### src/rtl/wb_rr_arbiter.sv
// Round-robin arbiter sharing one Wishbone B4 slave among NUM_MASTERS masters, granting per CYC envelope.
// Optional slave-hang watchdog enabled with `define WB_ARB_TIMEOUT_EN (limit TIMEOUT_CYCLES).
module wb_rr_arbiter #(
    parameter int NUM_MASTERS    = 2,
    parameter int ADDR_WIDTH     = 32,
    parameter int DATA_WIDTH     = 32,
    parameter int TIMEOUT_CYCLES = 255
) (
    input  logic                                  wb_clk_i,
    input  logic                                  wb_rst_ni,
    input  logic [NUM_MASTERS*ADDR_WIDTH-1:0]     m_adr_i,
    input  logic [NUM_MASTERS*DATA_WIDTH-1:0]     m_dat_i,
    input  logic [NUM_MASTERS*(DATA_WIDTH/8)-1:0] m_sel_i,
    input  logic [NUM_MASTERS-1:0]                m_we_i,
    input  logic [NUM_MASTERS-1:0]                m_stb_i,
    input  logic [NUM_MASTERS-1:0]                m_cyc_i,
    output logic [DATA_WIDTH-1:0]                 m_dat_o,
    output logic [NUM_MASTERS-1:0]                m_ack_o,
    output logic [NUM_MASTERS-1:0]                m_err_o,
    output logic [NUM_MASTERS-1:0]                m_stall_o,
    output logic [ADDR_WIDTH-1:0]                 s_adr_o,
    output logic [DATA_WIDTH-1:0]                 s_dat_o,
    output logic [DATA_WIDTH/8-1:0]               s_sel_o,
    output logic                                  s_we_o,
    output logic                                  s_stb_o,
    output logic                                  s_cyc_o,
    input  logic [DATA_WIDTH-1:0]                 s_dat_i,
    input  logic                                  s_ack_i,
    input  logic                                  s_err_i,
    input  logic                                  s_stall_i,
    output logic [NUM_MASTERS-1:0]                grant_o
);

    localparam int SEL_W = DATA_WIDTH / 8;
    localparam int IDX_W = (NUM_MASTERS > 1) ? $clog2(NUM_MASTERS) : 1;
    localparam logic [IDX_W:0] N_L = (IDX_W + 1)'(NUM_MASTERS);

    typedef enum logic {IDLE, GRANT} state_e;

    state_e                 state_q, state_d;
    logic [NUM_MASTERS-1:0] grant_q, grant_d;
    logic [IDX_W-1:0]       last_q, last_d;
    logic [IDX_W-1:0]       winner;
    logic [IDX_W:0]         sum;
    logic                   any_req;
    logic                   owner_cyc;
    logic                   owner_stb;
    logic                   timeout;

`ifdef WB_ARB_TIMEOUT_EN
    localparam int CNT_W = $clog2(TIMEOUT_CYCLES + 1);
    localparam logic [CNT_W-1:0] TO_LIM = CNT_W'(TIMEOUT_CYCLES);
    logic [CNT_W-1:0] to_cnt_q, to_cnt_d;

    assign timeout = (state_q == GRANT) && (to_cnt_q == TO_LIM);

    always_comb begin
        to_cnt_d = to_cnt_q;
        if (state_q == IDLE || s_ack_i || s_err_i) begin
            to_cnt_d = '0;
        end else if (owner_stb && !timeout) begin
            to_cnt_d = to_cnt_q + 1'b1;
        end
    end
`else
    assign timeout = 1'b0;
`endif

    // First requester found walking upward from the slot after the last winner
    always_comb begin
        winner  = last_q;
        any_req = 1'b0;
        sum     = '0;
        for (int k = 1; k <= NUM_MASTERS; k++) begin
            sum = {1'b0, last_q} + (IDX_W + 1)'(k);
            if (sum >= N_L) begin
                sum = sum - N_L;
            end
            if (!any_req && m_cyc_i[sum[IDX_W-1:0]]) begin
                any_req = 1'b1;
                winner  = sum[IDX_W-1:0];
            end
        end
    end

    always_comb begin
        s_adr_o   = '0;
        s_dat_o   = '0;
        s_sel_o   = '0;
        s_we_o    = 1'b0;
        s_stb_o   = 1'b0;
        s_cyc_o   = 1'b0;
        m_ack_o   = '0;
        m_err_o   = '0;
        m_stall_o = '1;
        owner_cyc = 1'b0;
        owner_stb = 1'b0;
        if (state_q == GRANT) begin
            for (int i = 0; i < NUM_MASTERS; i++) begin
                if (grant_q[i]) begin
                    owner_cyc    = m_cyc_i[i];
                    owner_stb    = m_stb_i[i];
                    s_adr_o      = m_adr_i[i*ADDR_WIDTH +: ADDR_WIDTH];
                    s_dat_o      = m_dat_i[i*DATA_WIDTH +: DATA_WIDTH];
                    s_sel_o      = m_sel_i[i*SEL_W +: SEL_W];
                    s_we_o       = m_we_i[i];
                    s_cyc_o      = m_cyc_i[i] & ~timeout;
                    s_stb_o      = m_stb_i[i] & ~timeout;
                    // Responses are dropped once the owner has let go of CYC
                    m_ack_o[i]   = s_ack_i & m_cyc_i[i] & ~timeout;
                    m_err_o[i]   = (s_err_i & m_cyc_i[i]) | timeout;
                    m_stall_o[i] = s_stall_i;
                end
            end
        end
    end

    assign m_dat_o = s_dat_i;
    assign grant_o = grant_q;

    always_comb begin
        state_d = state_q;
        grant_d = grant_q;
        last_d  = last_q;
        case (state_q)
            IDLE: begin
                if (any_req) begin
                    state_d         = GRANT;
                    grant_d         = '0;
                    grant_d[winner] = 1'b1;
                    last_d          = winner;
                end
            end
            GRANT: begin
                if (!owner_cyc || timeout) begin
                    state_d = IDLE;
                    grant_d = '0;
                end
            end
            default: begin
                state_d = IDLE;
                grant_d = '0;
            end
        endcase
    end

    always_ff @(posedge wb_clk_i or negedge wb_rst_ni) begin
        if (!wb_rst_ni) begin
            state_q  <= IDLE;
            grant_q  <= '0;
            last_q   <= IDX_W'(NUM_MASTERS - 1);
`ifdef WB_ARB_TIMEOUT_EN
            to_cnt_q <= '0;
`endif
        end else begin
            state_q  <= state_d;
            grant_q  <= grant_d;
            last_q   <= last_d;
`ifdef WB_ARB_TIMEOUT_EN
            to_cnt_q <= to_cnt_d;
`endif
        end
    end

endmodule

### config.mk
export PLATFORM = asap7
export DESIGN_NAME = wb_rr_arbiter
export DESIGN_NICKNAME = d
export VERILOG_FILES = /design/src/rtl/wb_rr_arbiter.sv
export SDC_FILE = /design/constraint.sdc
export NUM_CORES = 1
export LEC_CHECK = 0
export BUFFER_PORTS_ARGS = -buffer_cell BUFx2_ASAP7_75t_R
export CELL_PAD_IN_SITES_DETAIL_PLACEMENT = 2
export CELL_PAD_IN_SITES_GLOBAL_PLACEMENT = 2
export CORE_UTILIZATION = 16
export CORNER = TC
export CTS_BUF_LIST = BUFx2_ASAP7_75t_R BUFx4_ASAP7_75t_R BUFx8_ASAP7_75t_R
export CTS_CLUSTER_SIZE = 24
export DETAILED_ROUTE_END_ITERATION = 10
export PLACE_DENSITY_LB_ADDON = 0.1
export SLEW_MARGIN = 20
export SYNTH_ARGS = -nofsm -noshare
export SYNTH_HDL_FRONTEND = slang
export SYNTH_SLANG_ARGS = --single-unit
### constraint.sdc
# times in ps, capacitances in fF
create_clock -name wb_clk_i -period 273 [get_ports wb_clk_i]
set_input_delay 40.95 -clock wb_clk_i [delete_from_list [all_inputs] [get_ports wb_clk_i]]
set_output_delay 40.95 -clock wb_clk_i [all_outputs]
set_load 2 [all_outputs]
# Word-level counts from Yosys, hierarchy flattened

Index checks and enable logic that the tools add are counted.

Add/sub/neg operators: 4
Order comparisons: 6
Eq/ne operators: 2
Muxes and demuxes: 45
Bitwise operators: 5
Reduce and logical (&&, ||, !) cells: 5

Operator list:

| operator            | count |
|---|---|
| $mux 32             | 6 |
| $mux 1              | 28 |
| $mux 4              | 3 |
| $mux 2              | 5 |
| $lt 1x2->1 const B  | 3 |
| $and 1x1->1         | 4 |
| $ge 2x2->1 const B  | 2 |
| $ne 2x2->1 const B  | 2 |
| $pmux 2 s2          | 1 |
| $reduce_and 2->1    | 2 |
| $add 1x1->2 const B | 1 |
| $add 1x2->2 const B | 1 |
| $logic_and 1x1->1   | 2 |
| $pmux 1 s2          | 1 |
| $sub 1x1->1 const B | 2 |
| $demux 1 s1         | 1 |
| $ge 1x1->1 const B  | 1 |
| $logic_not 1->1     | 1 |
| $not 1->1           | 1 |

Flip-flop bits (word level): 4
Bits of input ports: 179
Output and inout bits: 111
Word-level logic and storage cells: 70

# Logic depth before layout (Yosys ltp)

Gate-level depths: netlist of the first run.

Word-level depth: 15
Depth in mapped cells: 5
Depth with buffers taken out: 3

# Least setup slack after synthesis of the first run

No wires, ideal clock.

Kind: register to output
Start point: reg grant_q[0], in the netlist grant_o[0]
End point: out s_cyc_o
Arrival: 173.5 ps
Data required time: 232.0 ps
Path slack: 58.6 ps
Stages on the path, launching flop included: 6
Path buffers: 2
Path through: DFFASRHQNx1 -> INVx2 -> BUFx6f -> BUFx6f -> AND3x1 -> OA21x2

Cells in the longest elaborated chain, start to end: 3

RTL lines:

| element                | RTL line | source |
|---|---|---|
| from (decl)            | 41       | `logic [NUM_MASTERS-1:0] grant_q, grant_d;` |
| from (signal assigned) | 157      | `grant_q <= grant_d;` |
| $mux 1 (2 in a row)    | 100      | `if (grant_q[i]) begin` |
| $mux 1                 | 98       | `if (state_q == GRANT) begin` |
| to (decl)              | 26       | `output logic s_cyc_o,` |

Every way passes these cells.

# Final worst setup path of the first run

Start point: reg grant_q[1], in the netlist grant_o[1]
End point: out s_dat_o[4]

Cells in the longest elaborated chain, start to end: 2

RTL lines:

| element   | RTL line | source |
|---|---|---|
| $mux 32   | 100      |  |
| $mux 32   | 98       |  |
| to (decl) | 22       | `output logic [DATA_WIDTH-1:0] s_dat_o,` |

Every way passes these cells.

==> run_results.csv, run 1 <==
group,metric,value,unit
run_status,failed_checks,"setup timing",
final_layout,layout-drive-gt1-share,80.4,%
setup_path,path_max_fanout,31,
place,place.gp.congestion,0.547,
yosys,synth_seq_area_share,5.12,%
floorplanning,floorplan.initialDensity,16.2,%
setup_path,endpoint_kind,"output port",
drt,drt-total-wl,1440,um
sta,final-hold-violation-count,0,
global_routing,grt_start_max_net_pins,39,
final_layout,antenna_cells,0,
power,max-vdd-ir-drop,0.00277,V
final_layout,area_delta_synth_final,67.2,%
clock_network,root_buffer_master,"BUFx4",
sta,finalSetupViolations,72,
clock_network,cts_sinks,4,
flow_run,max_cap_viol_count,0,
worst_hold_path,timing.hold.worst.class,"in -> async",
power,power-per-cell-area,20000,nW/um2
setup_path,endpoint_required_time_on_the_critical_path,232,ps
floorplanning,io_pins,290,
floorplanning,die_width,15.6,um
drt,firstDrtPassIters,2,
floorplanning,design.core.area,183,um2
clock_network,tritoncts,"done",
clock_network,cts_htree_levels,1,
sta,finalWorstPathRequiredPeriod,281,ps
power,post-layout-total-power,990,uW
floorplanning,total_die_area,244,um2
floorplanning,number_of_rows_in_the_core_area,50,
global_routing,grt.overflow.total,0,
yosys,synth.top_cell.area_share,25.1,%
place,worst_slack_at_placement,19.7,ps
yosys,yosysWarnings,1,
sta,max_slew.worst_pin.slew,69.2,ps
clock_network,number_of_buffers_created_by_cts,3,
sta,grt_setup_unrepaired,"yes",
final_layout,finished_layout_cell_area,49.6,um2
floorplanning,die_y,15.6,um
yosys,synth.top_cells.by_count,"AND3x1, AND2x2, OA21x2, BUFx2, BUFx6f",
setup_path,crit_path_start_kind,"flip-flop",
sta,final.period_utilization,103,%
global_routing,grt_pass1_wl,2020,um
clock_network,clkTransAtPathRegs,11,ps
yosys,synth.avg_cell_area,0.0959,um2
setup_path,critical_path.startpoint,"grant_o[1]",
drt,number_of_design_rule_violations_left_by_the_first_detailed_router_iteration,40,
yosys,postSynth.asyncResetShare,100,%
global_routing,first_global_vias,3790,
sta,hold_ws,5.31,ps
yosys,synth.top_cells.by_area,"OA21x2, AND3x1, AND2x2",
place,placedInstanceArea,44.0,um2
place,port_buffers,225,
sta,max_freq,3560,MHz
yosys,synthDominantAreaCellType,"OA21x2",
yosys,ys_ff_latch,4,
final_layout,fill_cells,1107,
clock_network,clk_path_buf_depth,2,
setup_path,critical_path_arrival,240,ps
clock_network,clk_latency,45,ps
setup_path,timing_worst_setup_path_type,"reg -> out",
drt,vias,3629,
yosys,syn_std_cell_area,29.6,um2
sta,timing_max_transition_violations_final,0,
drt,detail_route.drc_violations,0,
final_layout,nets,676,
yosys,synth_cells,309,
sta,finalWorstSetupSlack,-8.08,ps
yosys,synth.most_common_cell,"AND3x1",
yosys,synth-main-ff-cell,"DFFASRHQNx1",
place,detailed_place_hpwl,1050,um
power,static-leakage-power,0.0566,uW
run_status,run_status,"complete, but fails checks",
drt,ant_nets,0,
drt,vias_per_cell,6.10,
yosys,synthDistinctLibCells,19,
setup_path,regToRegStartpoint,"grant_o[1]",
global_routing,grtUsageTotal,6.55,%
drt,post_drt_wl_per_cell,2.42,um
sta,skew,1.13,ps
sta,max-slew-margin-rel,78.4,%
path summary, 6_finish.rpt:
check | end | slack, ps | cells after the start
worst max-delay path | s_dat_o[4] | -8 | 5
worst min-delay path | grant_o[1] | 5 | 2
worst max register to register | grant_o[0] | 50 | 6
worst min register to register | last_q | 80 | 2
max in group asynchronous | last_q | 245 | 2
min in group wb_clk_i | grant_o[1] | 31 | 2
flip-flops by register name (all words and copies together), names as in the netlist:
name / count
last_q: 1
grant_o: 2
state_q: 1
where the power goes:
group          internal (uW)  total, uW  switching [uW]
sequential              28.6       35.0            6.48
clock                   19.5       27.3            7.75
combinational            521        927             406
total                    569        990             420
kinds of logic (layout without fill, tap and decap cells):
kind of cell | count (synthesis) | in the layout | synth area share (%)
compound gates | 80 | 80 | 27.6
buf+inv | 70 | 253 | 21.7
flops | 4 | 4 | 5.12
other cells | 1 | 4 | 0.148
simple gates | 154 | 154 | 45.5
metal layers:
layer / wire, um / up-vias / global-route usage [%]
M1: - / 1387 / -
M2: 474 / 1767 / 11.7
M3: 661 / 276 / 13.3
M4: 155 / 183 / 3.49
M5: 145 / 16 / 3.45
M6: 1 / 0 / 0.156
M7: 0 / - / 0
critical path, cell delays in order (launching register included):
cell and delay [ps]:
DFFASRHQNx1 65, INVx2 25, BUFx12f 28, AND2x2 26, OA21x2 23, BUFx2 22
repair_timing:
action	CTS	global route
hold endpoints to repair	4	0
setup buffers	3	0
hold buffers	1	0
setup endpoints to repair	74	73
gates cloned	5	3
gates resized for setup	94	31
pin swaps	4	7
stage by stage:
step / TNS [ps] / cells / util [%]
global route: -849 / 595 / 27.1
finish: -336 / 595 / 27.1
global placement: 0 / 580 / 24.0
CTS: -207 / 592 / 26.4
detailed placement: 0 / 580 / 24.0
floorplan: 0 / 312 / -
placed cells by master, fill, tap and decap left out:
| master | n |
|---|---|
| NAND2x1 | 2 |
| INVx3 | 1 |
| OR3x1 | 2 |
| BUFx4f | 1 |
| AND2x2 | 70 |
| AND2x4 | 3 |
| BUFx12f | 7 |
| BUFx2 | 165 |
| INVx1 | 2 |
| BUFx16f | 1 |
| BUFx10 | 1 |
| AO32x1 | 1 |
| OA21x2 | 73 |
| DFFASRHQNx1 | 4 |
| AND3x1 | 76 |
| BUFx6f | 33 |
| AO21x1 | 4 |
| INVx2 | 2 |
| TIEHIx1 | 4 |
| AO221x1 | 1 |
| NOR2x1 | 1 |
| BUFx4 | 3 |
| OA211x2 | 1 |
| BUFx3 | 37 |
area by class of cell:
type,instances,area (um2),area share [%]
clock buffer,3,0.306,0.618
inverter,5,0.277,0.559
multi-input combinational,234,21.8,44.0
sequential,4,1.52,3.06
tap,100,2.92,5.88
tie,4,0.175,0.353
timing repair buffer,245,22.6,45.5
(Power assumes the default switching activity.)
==> run 2: changes to the inputs <==
Settings changed: CTS_BUF_LIST BUFx2_ASAP7_75t_R BUFx4_ASAP7_75t_R BUFx8_ASAP7_75t_R to BUFx2_ASAP7_75t_R.
==> run 2 against run 1 <==
The flow still finishes with violations (setup timing). Non-clock buffer count fell by 5. Utilization shrank 0.22 points. Final cell count is 0.84% lower. Total power shrank 4.1%. Flip-flop and latch count stayed put. Highest routed layer unchanged. Sequential power is 2% higher. Global-route usage is 0.38 points lower. Worst setup slack improved by 0.58 ps. Critical path depth unchanged. Critical endpoint is now s_adr_o[15].
==> run_results.csv, run 2 (synthesis gave the netlist of run 1 again) <==
group,metric,value,unit
sta,max_slew.worst_pin.slew,101,ps
sta,final-hold-violation-count,0,
sta,final.period_utilization,103,%
drt,wl_m3,610,um
power,internal_power,539,uW
global_routing,grt_pass1_wl,1940,um
power,combinationalPowerShare,94.3,%
clock_network,clk_latency,35,ps
power,p_clk_share,2.0,%
sta,grt_setup_unrepaired,"yes",
floorplanning,io_pins,290,
run_status,failed_checks,"setup timing",
power,max-vdd-ir-drop,0.00331,V
clock_network,cts_htree_levels,1,
drt,route.m4.wl,157,um
flow_run,max_cap_viol_count,0,
setup_path,critical_path_arrival,240,ps
floorplanning,design.core.area,183,um2
clock_network,number_of_buffers_created_by_cts,3,
final_layout,fill_cells,1112,
place,port_buffers,225,
clock_network,tritoncts,"done",
sta,timing_max_transition_violations_final,0,
floorplanning,die_width,15.6,um
global_routing,first_global_vias,3732,
place,detailed_place_hpwl,1050,um
floorplanning,floorplan.initialDensity,16.2,%
worst_hold_path,timing.hold.worst.class,"in -> async",
floorplanning,die_y,15.6,um
clock_network,clk_path_buf_depth,2,
sta,finalSetupViolations,70,
clock_network,cts_sinks,4,
global_routing,grt_start_max_net_pins,75,
final_layout,layout.cells.most_common_list,"BUFx2, AND3x1, OA21x2",
final_layout,layout.area.seq,1.52,um2
final_layout,leading_cell_type_in_the_layout_fill_and_taps_excluded,"BUFx2",
final_layout,nets,671,
drt,detail_route.drc_violations,0,
drt,drt-total-wl,1380,um
global_routing,grtUsageTotal,6.17,%
power,switching_share,43.2,%
drt,number_of_design_rule_violations_left_by_the_first_detailed_router_iteration,20,
drt,firstDrtPassIters,2,
power,p_sw,410,uW
drt,post_drt_wl_per_cell,2.33,um
setup_path,path_max_fanout,11,
floorplanning,total_die_area,244,um2
drt,ant_nets,0,
setup_path,timing_worst_setup_path_type,"reg -> out",
run_status,run_status,"complete, but fails checks",
final_layout,final_core_utilization,26.9,%
setup_path,endpoint_required_time_on_the_critical_path,232,ps
setup_path,endpoint_kind,"output port",
clock_network,root_buffer_master,"BUFx2",
drt,vias,3578,
drt,vias_per_cell,6.06,
power,p_seq_share,3.8,%
drt,m2_length,455,um
final_layout,layout-drive-gt1-share,80.2,%
final_layout,combined_area_of_the_multi_input_logic_cells,22.4,um2
setup_path,crit_path_start_kind,"flip-flop",
place,place.gp.congestion,0.547,
place,placedInstanceArea,44.0,um2
power,post-layout-total-power,949,uW
clock_network,clkTransAtPathRegs,11,ps
sta,max-slew-margin-rel,68.3,%
final_layout,finished_layout_cell_area,49.2,um2
final_layout,area_delta_synth_final,65.9,%
floorplanning,number_of_rows_in_the_core_area,50,
sta,max_freq,3570,MHz
sta,skew,1.91,ps
sta,setup_tns,-220,ps
sta,finalWorstPathRequiredPeriod,281,ps
global_routing,grt.overflow.total,0,
sta,finalWorstSetupSlack,-7.50,ps
final_layout,antenna_cells,0,
power,power-per-cell-area,19300,nW/um2
power,static-leakage-power,0.0559,uW
final_layout,largest_register_ffs,2,
[run 2: metal layers]
layer / global-route usage (%) / part of all wire [%]
M2: 11.1 / 33
M3: 12.0 / 44
M4: 3.45 / 11
M5: 3.75 / 11
M6: 0.156 / 0.15
M7: 0 / 0
[run 2: path summary, 6_finish.rpt]
kind / start / end / slack, ps / cells past startpoint
worst max-delay path: grant_o[1] / s_adr_o[15] / -8 / 5
worst min-delay path: wb_rst_ni / grant_o[1] / 15 / 2
worst max register to register: grant_o[1] / grant_o[0] / 58 / 5
worst min register to register: last_q / last_q / 80 / 2
max in group asynchronous: wb_rst_ni / last_q / 234 / 2
min in group wb_clk_i: m_cyc_i[1] / grant_o[1] / 41 / 2
[run 2: critical path, stage by stage, from the launching register on]
cell and delay, ps:
DFFASRHQNx1 73, INVx3 33, BUFx10 35, AND2x2 21
OA21x2 20, BUFx2 21
[run 2: repair_timing]
| item | in CTS | in global routing |
|---|---|---|
| endpoints found under the hold margin | 3 | 0 |
| setup buffers | 1 | 1 |
| pin swaps | 25 | 11 |
| gates cloned | 0 | 4 |
| hold buffers | 1 | 0 |
| gates resized for setup | 18 | 97 |
| endpoints found under the setup margin | 73 | 70 |
[run 2: per-stage QoR]
stage / hold slack (ps) / worst slack [ps] / std cells
after CTS: 14.9 / 0.0363 / 585
after global routing: 14.4 / -15.5 / 590
after global placement: 36.9 / 21.8 / 580
final: 14.8 / -7.50 / 590
after detailed placement: 37.6 / 19.7 / 580
after floorplan: 14.3 / 58.6 / 312
[run 2: final cells by class]
class | count | share of cell area (%)
multi-input cells | 234 | 45.6
repair buffers | 240 | 44.0
well taps | 100 | 5.93
flip-flops and latches | 4 | 3.08
inverters | 5 | 0.563
clock buffers | 3 | 0.445
tie cells | 4 | 0.356
[run 2: power by group through the flow]
stage               Combinational [uW]  Clock [uW]  Sequential (uW)
finish                             895        18.5             35.6
global route                       940        20.0             36.2
CTS                                768        19.0             34.7
detailed placement                 746           0             36.0
global placement                   746           0             35.7
floorplan                          617           0             36.3
